## config.mk

```make
export PLATFORM = ihp-sg13g2
export DESIGN_NAME = dct_array_sequencer
export DESIGN_NICKNAME = d
export VERILOG_FILES = /design/src/rtl/dct_array_sequencer.sv
export SDC_FILE = /design/constraint.sdc
export NUM_CORES = 1
export LEC_CHECK = 0
export BUFFER_PORTS_ARGS = -buffer_cell sg13g2_buf_2
export CORE_MARGIN = 25
export CORE_UTILIZATION = 30
export DETAILED_ROUTE_END_ITERATION = 10
export PLACE_DENSITY_LB_ADDON = 0.15
export SLEW_MARGIN = 5
export SYNTH_ARGS = -nofsm -noshare
export SYNTH_HDL_FRONTEND = slang
export SYNTH_SLANG_ARGS = --single-unit
```

## constraint.sdc

```tcl
create_clock -name clk -period 16.7 [get_ports clk]
set_input_delay 1.67 -clock clk [delete_from_list [all_inputs] [get_ports clk]]
set_output_delay 1.67 -clock clk [all_outputs]
set_load 0.03 [all_outputs]
```

## src/rtl/dct_array_sequencer.sv

```systemverilog
// Sequencer for the 4-point 1-D DCT systolic array: captures a sample vector, drives the
// skewed north/west schedule from a Q8 coefficient ROM, waits for done and returns descaled outputs.
module dct_array_sequencer #(
  parameter int TIMEOUT = 64
) (
  input  logic               clk,
  input  logic               rst,
  input  logic               s_valid,
  output logic               s_ready,
  input  logic signed [31:0] s_x0,
  input  logic signed [31:0] s_x1,
  input  logic signed [31:0] s_x2,
  input  logic signed [31:0] s_x3,
  output logic               arr_clr,
  output logic signed [31:0] in_north0,
  output logic signed [31:0] in_west0,
  output logic signed [31:0] in_west1,
  output logic signed [31:0] in_west2,
  output logic signed [31:0] in_west3,
  input  logic signed [63:0] result0,
  input  logic signed [63:0] result1,
  input  logic signed [63:0] result2,
  input  logic signed [63:0] result3,
  input  logic               done,
  output logic               m_valid,
  input  logic               m_ready,
  output logic signed [31:0] m_y0,
  output logic signed [31:0] m_y1,
  output logic signed [31:0] m_y2,
  output logic signed [31:0] m_y3,
  output logic               m_sat,
  output logic               err_timeout
);

  localparam int CW = $clog2(TIMEOUT + 1);

  typedef enum logic [2:0] {S_IDLE, S_CLEAR, S_FEED, S_WAIT, S_OUT} state_t;

  state_t             state_q;
  logic [2:0]         k_q;
  logic [CW-1:0]      cnt_q;
  logic               s_ready_q, arr_clr_q, m_valid_q, m_sat_q, err_q;
  logic signed [31:0] north_q;
  logic signed [31:0] x_q    [4];
  logic signed [31:0] west_q [4];
  logic signed [31:0] y_q    [4];
  logic signed [63:0] res_q  [4];
  logic signed [31:0] y_d    [4];
  logic [32:0]        ds     [4];
  logic               sat_d;

  function automatic logic signed [31:0] coef(input logic [1:0] r, input logic [1:0] c);
    case ({r, c})
      4'h0, 4'h1, 4'h2, 4'h3: coef = 32'sd128;
      4'h4:                   coef = 32'sd167;
      4'h5:                   coef = 32'sd69;
      4'h6:                   coef = -32'sd69;
      4'h7:                   coef = -32'sd167;
      4'h8, 4'hb:             coef = 32'sd128;
      4'h9, 4'ha:             coef = -32'sd128;
      4'hc:                   coef = 32'sd69;
      4'hd:                   coef = -32'sd167;
      4'he:                   coef = 32'sd167;
      default:                coef = -32'sd69;
    endcase
  endfunction

  // Row r lags row 0 by r steps and consumes its coefficient row back to front.
  function automatic logic signed [31:0] feed_west(input int r, input logic [2:0] k);
    int d;
    d = int'(k) - r;
    if (d >= 0 && d <= 3) feed_west = coef(2'(r), 2'(3 - d));
    else                  feed_west = '0;
  endfunction

  // Truncating divide by 256 (bias negatives by 255), then clamp to 32 bits.
  function automatic logic [32:0] descale(input logic signed [63:0] v);
    logic signed [63:0] t;
    t = v[63] ? v + 64'sd255 : v;
    t = t >>> 8;
    if (t > 64'sd2147483647)       descale = {1'b1, 32'h7fff_ffff};
    else if (t < -64'sd2147483648) descale = {1'b1, 32'h8000_0000};
    else                           descale = {1'b0, t[31:0]};
  endfunction

  generate
    for (genvar gi = 0; gi < 4; gi++) begin : g_descale
      assign ds[gi]  = descale(res_q[gi]);
      assign y_d[gi] = signed'(ds[gi][31:0]);
    end
  endgenerate
  assign sat_d = ds[0][32] | ds[1][32] | ds[2][32] | ds[3][32];

  always_ff @(posedge clk or posedge rst) begin
    if (rst) begin
      state_q   <= S_IDLE;
      k_q       <= '0;
      cnt_q     <= '0;
      s_ready_q <= 1'b0;
      arr_clr_q <= 1'b0;
      m_valid_q <= 1'b0;
      m_sat_q   <= 1'b0;
      err_q     <= 1'b0;
      north_q   <= '0;
      for (int i = 0; i < 4; i++) begin
        x_q[i]    <= '0;
        west_q[i] <= '0;
        y_q[i]    <= '0;
        res_q[i]  <= '0;
      end
    end else begin
      arr_clr_q <= 1'b0;
      case (state_q)
        S_IDLE: begin
          s_ready_q <= 1'b1;
          if (s_valid && s_ready_q) begin
            x_q[0]    <= s_x0;
            x_q[1]    <= s_x1;
            x_q[2]    <= s_x2;
            x_q[3]    <= s_x3;
            s_ready_q <= 1'b0;
            state_q   <= S_CLEAR;
          end
        end
        S_CLEAR: begin
          arr_clr_q <= 1'b1;
          north_q   <= '0;
          for (int r = 0; r < 4; r++) west_q[r] <= '0;
          k_q       <= '0;
          state_q   <= S_FEED;
        end
        S_FEED: begin
          case (k_q)
            3'd0:    north_q <= x_q[3];
            3'd1:    north_q <= x_q[2];
            3'd2:    north_q <= x_q[1];
            3'd3:    north_q <= x_q[0];
            default: north_q <= '0;
          endcase
          for (int r = 0; r < 4; r++) west_q[r] <= feed_west(r, k_q);
          if (k_q == 3'd6) begin
            cnt_q   <= '0;
            state_q <= S_WAIT;
          end else begin
            k_q <= k_q + 3'd1;
          end
        end
        S_WAIT: begin
          north_q <= '0;
          for (int r = 0; r < 4; r++) west_q[r] <= '0;
          if (done) begin
            res_q[0] <= result0;
            res_q[1] <= result1;
            res_q[2] <= result2;
            res_q[3] <= result3;
            state_q  <= S_OUT;
          end else if (cnt_q == CW'(TIMEOUT)) begin
            err_q     <= 1'b1;
            arr_clr_q <= 1'b1;
            s_ready_q <= 1'b1;
            state_q   <= S_IDLE;
          end else begin
            cnt_q <= cnt_q + CW'(1);
          end
        end
        S_OUT: begin
          if (!m_valid_q) begin
            m_valid_q <= 1'b1;
            m_sat_q   <= sat_d;
            for (int i = 0; i < 4; i++) y_q[i] <= y_d[i];
          end else if (m_ready) begin
            m_valid_q <= 1'b0;
            s_ready_q <= 1'b1;
            state_q   <= S_IDLE;
          end
        end
        default: state_q <= S_IDLE;
      endcase
    end
  end

  assign s_ready     = s_ready_q;
  assign arr_clr     = arr_clr_q;
  assign in_north0   = north_q;
  assign in_west0    = west_q[0];
  assign in_west1    = west_q[1];
  assign in_west2    = west_q[2];
  assign in_west3    = west_q[3];
  assign m_valid     = m_valid_q;
  assign m_y0        = y_q[0];
  assign m_y1        = y_q[1];
  assign m_y2        = y_q[2];
  assign m_y3        = y_q[3];
  assign m_sat       = m_sat_q;
  assign err_timeout = err_q;

endmodule
```

== Word level (Yosys, flattened, before mapping) ==
Cells that the tools add are included.
W data, S select, Z words.

* Bits in registers: 690
* Output and inout port bits: 293

* $add $sub $neg: 13
* Magnitude comparators: 16
* Eq/ne operators: 29
* Multiplexer cells: 47
* Bitwise operators: 5
* Reductions and logical operators: 27

{| class="wikitable"
|+ Operators with widths
! operator !! count
|-
| $mux W33 || 8
|-
| $add A64 B9 Y64 const B || 4
|-
| $mux W64 || 4
|-
| $pmux W128 S2 || 1
|-
| $pmux W32 S4 || 2
|-
| $gt A56 B32 Y1 const B || 4
|-
| $lt A56 B32 Y1 const B || 4
|-
| $mux W32 || 5
|-
| $pmux W32 S2 || 2
|-
| $pmux W32 S3 || 1
|-
| $mux W3 || 7
|-
| $mux W7 || 3
|-
| $ne A2 B2 Y1 const B || 8
|-
| $pmux W3 S5 || 1
|-
| $eq A2 B2 Y1 const B || 7
|-
| $pmux W7 S2 || 1
|-
| $eq A3 B2 Y1 const B || 4
|-
| $ge A4 B1 Y1 const B || 3
|-
| $le A4 B3 Y1 const B || 3
|-
| $reduce_and A5 Y1 || 2
|-
| $mux W1 || 9
|-
| $eq A2 B1 Y1 const B || 4
|-
| $logic_not A2 Y1 || 4
|-
| $reduce_and A2 Y1 || 4
|-
| 25 further kinds || 42
|}

== Logic depth before layout (Yosys ltp) ==
Gate-level depths: netlist (run 1).

* Depth in word-level cells: 8
* Gate-level depth with buffers: 16
* Mapped depth without buffers: 10

== Worst setup path after synthesis (run 1) ==
OpenSTA, ideal clock, no wires.

* Path type: input-to-reg
* From: input s_valid
* To: register x_q[116] in the netlist's numbering
* Arrival time: 2.546 ns
* Data required time: 16.578 ns
* Setup slack: 14.033 ns
* Stages on the path: 6
* Path buffers: 3
* Cells stage by stage: nand3_1 > nor2_1 > buf_1 > buf_1 > buf_1 > mux2_1

* Longest elaborated chain between the ends: 2

{| class="wikitable"
|+ Ends and longest elaborated chain
! item !! RTL line !! source
|-
| start: declaration || 8 || <nowiki>input logic s_valid,</nowiki>
|-
| $logic_and A1 B1 Y1 || 116 || <nowiki>if (s_valid && s_ready_q) begin</nowiki>
|-
| $reduce_and A2 Y1 (no line) || - ||
|-
| end: declaration || 44 || <nowiki>logic signed [31:0] x_q [4];</nowiki>
|}

Every way passes these cells.
A chain may end at the register's enable or synchronous reset.

== Final worst setup path (run 1) ==
* From: input done
* To: register res_q[140] in the netlist's numbering

* Longest elaborated chain between the ends: 1

{| class="wikitable"
|+ Ends and longest elaborated chain
! item !! RTL line !! source
|-
| start: declaration || 24 || <nowiki>input logic done,</nowiki>
|-
| $reduce_and A2 Y1 (no line) || - ||
|-
| end: declaration || 47 || <nowiki>logic signed [63:0] res_q [4];</nowiki>
|}

Every way passes these cells.

==> results of run 1 <==
state kept, by name, summed over array words and instances (netlist names), 7 cells and up:
| register | count |
|---|---|
| cnt_q | 7 |
| in_north0 | 32 |
| m_y0 | 32 |
| m_y1 | 32 |
| m_y2 | 32 |
| m_y3 | 32 |
| res_q | 256 |
| x_q | 128 |
logic make-up after synthesis:
| logic type | after synthesis | share of synthesized area (%) |
|---|---|---|
| xor gates and xnor gates | 168 | 4.62 |
| other | 1 | 0.0138 |
| muxes | 396 | 13.6 |
| buffers and inverters | 528 | 8.10 |
| AOI/OAI and AO/OA | 440 | 8.73 |
| and+or+nand+nor | 656 | 11.7 |
| DFF | 573 | 53.2 |
worst max-delay path: cells and delay by family:
kind	cells	cell delay (ns)
buffers and inverters	9	1.79
multiplexers	1	0.21
AND/OR/NAND/NOR	1	0.31
per-stage QoR:
step | total power [W] | instances | hold slack (ns)
2_1_floorplan | 0.00423 | 2799 | 0.270
3_3_place_gp | 0.00459 | 3273 | 0.279
3_5_place_dp | 0.00460 | 3273 | 0.278
4_1_cts | 0.00590 | 3371 | 0.286
5_1_grt | 0.00614 | 3371 | 0.295
6_report | 0.00586 | 3371 | 0.280
cell usage after synthesis (3+ instances only):
cell	count	area share, %
nand3_1	74	1.3
buf_2	49	0.84
a21o_1	43	1.0
nand3b_1	5	0.12
buf_1	342	4.7
nand2b_1	42	0.72
nor4_1	27	0.56
nor2_1	77	1.1
mux2_1	396	14
nor4_2	13	0.54
and4_1	22	0.61
nand2_1	191	2.6
nor2_2	3	0.062
and2_1	26	0.45
a21oi_1	79	1.4
or2_1	15	0.26
a22oi_1	114	2.3
xnor2_1	94	2.6
buf_4	18	0.50
nor3_1	40	0.69
o21ai_1	157	2.7
a21oi_2	46	1.3
nor2b_1	10	0.17
and3_1	17	0.41
or3_1	8	0.19
buf_8	24	1.1
nand4_1	65	1.3
xor2_1	74	2.0
nor3_2	13	0.40
dfrbpq_1	573	53
inv_1	95	0.98
or4_1	8	0.22
final cells by class:
type                    count  area, sq um  area share (%)
inverters                  95          517           0.842
multi-input cells        1660        20400            33.2
clock buffers              98         4420            7.20
tie cells                  38          276           0.449
repair buffers            907         7750            12.6
flip-flops and latches    573        28100            45.7
power by group through the flow:
stage               Sequential [W]  Combinational [W]  Clock, W
global placement           0.00309            0.00150         0
detailed placement         0.00310            0.00151         0
global route               0.00315            0.00164   0.00135
floorplan                  0.00309            0.00114         0
CTS                        0.00309            0.00152   0.00129
finish                     0.00308            0.00149   0.00129
per-layer routing:
layer | global-route usage (%) | share of wire (%) | wire [um]
Metal5 | 0 | 0 | 0
Metal4 | 0 | 0.93 | 1280
Metal3 | 13.0 | 45 | 62300
Metal2 | 19.0 | 54 | 74500
how the worst max path moves through the flow:
stage | startpoint | end | slack (ns) | cells after the start
5_1_grt | done | res_q[191] | 12.73 | 11
3_3_place_gp | done | res_q[137] | 12.53 | 11
6_report | done | res_q[140] | 12.92 | 11
2_1_floorplan | rst | arr_clr | 5.21 | 1
4_1_cts | done | res_q[140] | 12.87 | 11
3_5_place_dp | done | res_q[140] | 12.42 | 11
==> out/qor.txt, run 1 <==
GRT Util Overall = 7.86%
# IOs = 682
vias per cell = 6.29
hold_buf cts = 0
Critical Path AT = 4.00 ns
reg2reg path depth = 14
Synth Cell Area = 0.0528 sq mm
total negative slack = 0 ns
Die Footprint = 0.220 sq mm
Least-Margin Pin Slew = 0.804 ns
leak pwr = 7430 nW
most common cell after layout, fill and taps aside = buf_2
root buf cell = buf_16
Post-Layout Inst Area = 0.0614 sq mm
placed cell area = 0.0570 sq mm
core area = 0.174 sq mm
most used cell along the critical path = buf_1
maximum VDD drop = 1.66 mV
#FFs+latches synth = 573
worst hold path type = reg2reg
Syn-to-layout area delta = 16.5%
minimum clock period = 3.78 ns
antenna cells = 0
Worst-path clk slew = 0.03 ns
largest net degree at the start of global routing = 17
Post-synth top flop = dfrbpq_1
Final HPWL DP = 114 mm
FF-to-FF setup slack = 13.49 ns
R2R Path End = m_y0[17]
clock group share of total power = 21.9%
WL per Instance = 41.0 um
Hold EP = m_y2[15]
crit-path max FO = 8
total CTS buffers = 89
setup ws final = 12.92 ns
r2r startpoint = res_q[208]
nets@finish = 3753
max cap viols = 0
pins over their fanout limit = 1
initial antenna violation count = 0
first-pass GRT wire length = 197 mm
final period utilization = 22.6%
switching share of power = 27.3%
Sequential Power Share = 52.6%
Setup CP Type = in2reg
FILL cells = 11000
Fmax = 0.265 GHz
Cells after Synth = 2762
setup violators final = 0
RSZ-0062 raised after global routing = false
Setup Skew = 0.0320 ns
syn_area_per_cell = 19.1 sq um
sequential-to-total area share from yosys stat = 53.2%
Crit path largest cell delay = 0.33 ns
Max Buffers Root-to-Sink = 3
Hold Path Origin = m_y2[15]
final RePlAce weighted congestion = 0.558
Critical Path RT = 16.92 ns
Resize count post-CTS = 0
die height = 469 um
Setup Fix Bufs, Post-CTS = 0
Rel. slew slack = 67.9%
Netlist cell types = 34
final WL = 138 mm
CTS Sinks = 573
Std-Cell Rows = 110
layout cell share with drive strength beyond 1 = 24.2%
Via Count = 21200
1st-pass router iterations = 5
vias in the first global route = 23300
Warnings, synthesis = 1
CP endpoint kind = register
CTS tree = done
most frequent cells in the layout = 643 x buf_2, 573 x dfrbpq_1, 396 x mux2_1
Sw Pwr = 0.00160 W
CP Launch Type = primary input
Pint = 0.00425 W
H-tree levels = 4
port bufs = 643
Hold Fails Final Rpt = 0
status = finished, violations left
Starting Density = 30.3%
slowest CP cell = buf_1
violated checks = max-fanout violations
pre-CTS setup slack = 12.42 ns
final max-slew violation count = 0
DRT antenna net count = 0
crit path cell chain = buf_2 > inv_1 > nor2_1 > buf_1 > buf_1 > buf_1 > buf_1 > buf_1 > buf_1 > buf_1 > mux2_1
hold path depth = 2
post-layout util = 35.3%
total grt overflow = 0
Tapcells = 0
Pwr Density = 95.4 mW/mm^2
Skew-Pair Late Insertion Delay = 0.36 ns
Residual DRC = 0
power share of the combinational group = 25.5%
floorplan die width = 469 um
1st-iter DRT viols = 947
No activity file was read; power rests on OpenSTA's default activity.
==> run 2, diff against run 1 <==
==> constraint.sdc (replaced) <==
create_clock -name clk -period 3 [get_ports clk]
set_input_delay 0.3 -clock clk [delete_from_list [all_inputs] [get_ports clk]]
set_output_delay 0.3 -clock clk [all_outputs]
set_load 0.03 [all_outputs]
==> out/qor.txt, run 2 (synthesis gave the netlist of run 1 again) <==
vias in the first global route = 23800 (+2.2%)
Setup Skew = 0.0255 ns (-0.00647 ns)
root buf cell = buf_16
core area = 0.174 sq mm (unchanged)
final RePlAce weighted congestion = 0.570 (+2.2%)
Rel. slew slack = 80.0% (+12 points)
Pwr Density = 519 mW/mm^2 (+440%)
minimum clock period = 2.69 ns
slowest CP cell = nor4_2
Resize count post-CTS = 0 (unchanged)
setup violators final = 0 (unchanged)
max cap viols = 0 (unchanged)
Critical Path RT = 3.21 ns (-13.71 ns)
total negative slack = 0 ns (unchanged)
Tapcells = 0 (unchanged)
1st-pass router iterations = 5 (unchanged)
GRT Util Overall = 8.05% (+0.18 points)
Placed Instances = 3317 (+1.3%)
status = finished, violations left
fin cells = 3497 (+3.7%)
initial antenna violation count = 0 (unchanged)
Via Count = 21900 (+3.2%)
Setup CP Type = reg2reg
Std-Cell Rows = 110 (unchanged)
nets@finish = 3879 (+3.4%)
die height = 469 um (unchanged)
WL per Instance = 40.4 um (-1.5%)
most common cell after layout, fill and taps aside = buf_2
Largest Register = res_q
Die Footprint = 0.220 sq mm (unchanged)
total grt overflow = 0 (unchanged)
crit-path max FO = 8 (unchanged)
Hold Fails Final Rpt = 0 (unchanged)
hold_buf cts = 26 (+26)
Least-Margin Pin Slew = 0.502 ns (-0.302 ns)
CP endpoint kind = register
floorplan die width = 469 um (unchanged)
leak pwr = 7360 nW (-0.94%)
Top Registers = res_q (256), x_q (128)
maximum VDD drop = 7.59 mV (+360%)
1st-iter DRT viols = 988 (+4.3%)
vias per cell = 6.26 (-0.50%)
DRT antenna net count = 0 (unchanged)
CTS tree = done
Fmax = 0.371 GHz
Final HPWL DP = 117 mm (+2.2%)
Crit path largest cell delay = 0.34 ns (about the same)
post-layout power = 0.0328 W (+460%)
Worst-path clk slew = 0.02 ns (about the same)
RSZ-0062 raised after global routing = false
final period utilization = 89.7%
largest net degree at the start of global routing = 17 (unchanged)
max FFs per register = 256 (unchanged)
Post-Layout Inst Area = 0.0632 sq mm (+2.9%)
H-tree levels = 4 (unchanged)
most used cell along the critical path = buf_1
first-pass GRT wire length = 200 mm (+1.7%)
total CTS buffers = 89 (unchanged)
Starting Density = 30.3% (unchanged)
CP Launch Type = register
placed cell area = 0.0574 sq mm (+0.74%)
# IOs = 682 (unchanged)
Max Buffers Root-to-Sink = 3 (unchanged)
port bufs = 643 (unchanged)
most frequent cells in the layout = 658 x buf_2, 573 x dfrbpq_1, 396 x mux2_1
violated checks = max-fanout violations
layout cell share with drive strength beyond 1 = 24.0% (-0.24 points)
Critical Path AT = 2.90 ns (-1.10 ns)
Setup Fix Bufs, Post-CTS = 0 (unchanged)
final max-slew violation count = 0 (unchanged)
Skew-Pair Late Insertion Delay = 0.36 ns (about the same)
Residual DRC = 0 (unchanged)
worst hold path type = in2reg
final WL = 141 mm (+2.2%)
CTS Sinks = 573 (unchanged)
antenna cells = 0 (unchanged)
Syn-to-layout area delta = 19.8%
crit path cell chain = nand4_1 > nor4_2 > and3_1 > nand3_1 > or3_1 > a221oi_1 > and4_1 > a21oi_2 > buf_1 > buf_1 > buf_1 > nand2b_1 > a22oi_1
pins over their fanout limit = 1 (unchanged)
-- run 2: cell count changes in the layout (fill, tap and decap cells not counted), sizes merged --
cell         delta
dlygate4sd3    +82
buf            +44
-- run 2: final timing paths --
| kind | start | endpoint | slack, ns | cells after the start |
|---|---|---|---|---|
| max | res_q[14] | m_y3[16] | 0.31 | 13 |
| min | result3[63] | res_q[63] | 0.12 | 3 |
| max reg2reg | res_q[14] | m_y3[16] | 0.31 | 13 |
| min reg2reg | m_y2[19] | m_y2[19] | 0.28 | 2 |
| max in group asynchronous | rst | x_q[125] | 1.72 | 6 |
| min in group asynchronous | rst | x_q[20] | 0.40 | 3 |
-- run 2: stage by stage --
step | hold WS, ns | utilization (%) | setup slack, ns
6_report | 0.120 | 36.3 | 0.308
5_1_grt | 0.000456 | 36.3 | 0.0926
4_1_cts | 0.000246 | 35.8 | 0.324
3_5_place_dp | 0.279 | 33.0 | 0.313
3_3_place_gp | 0.277 | 33.0 | 0.399
2_1_floorplan | 0.270 | - | 0.0406
-- run 2: worst max-delay path, delay by kind of cell (launching register included) --
family / cells / cell delay [ns]
buffers and inverters: 3 / 0.46
flip-flops: 1 / 0.24
AND/OR/NAND/NOR: 7 / 1.53
AO/OA/AOI/OAI: 3 / 0.32
-- run 2: area by class of cell --
type,instances,area (sq um)
multi-input cells,1660,20400
fillers,10800,111000
repair buffers,1033,9510
tie cells,38,276
flip-flops and latches,573,28100
clock buffers,98,4420
inverters,95,523
-- run 2: power breakdown --
part	switching, W	internal (W)
Combinational	0.00456	0.00392
Sequential	0.00201	0.0151
Clock	0.00243	0.00472
-- run 2: metal layers --
layer	track usage [%]	share of wire, %	wire (um)	vias to the layer above
Metal4	0.0486	1.2	1720	0
Metal3	13.5	46	64400	224
Metal2	19.2	53	75000	10400
Metal1	-	-	-	11300
Metal5	0	0	0	-
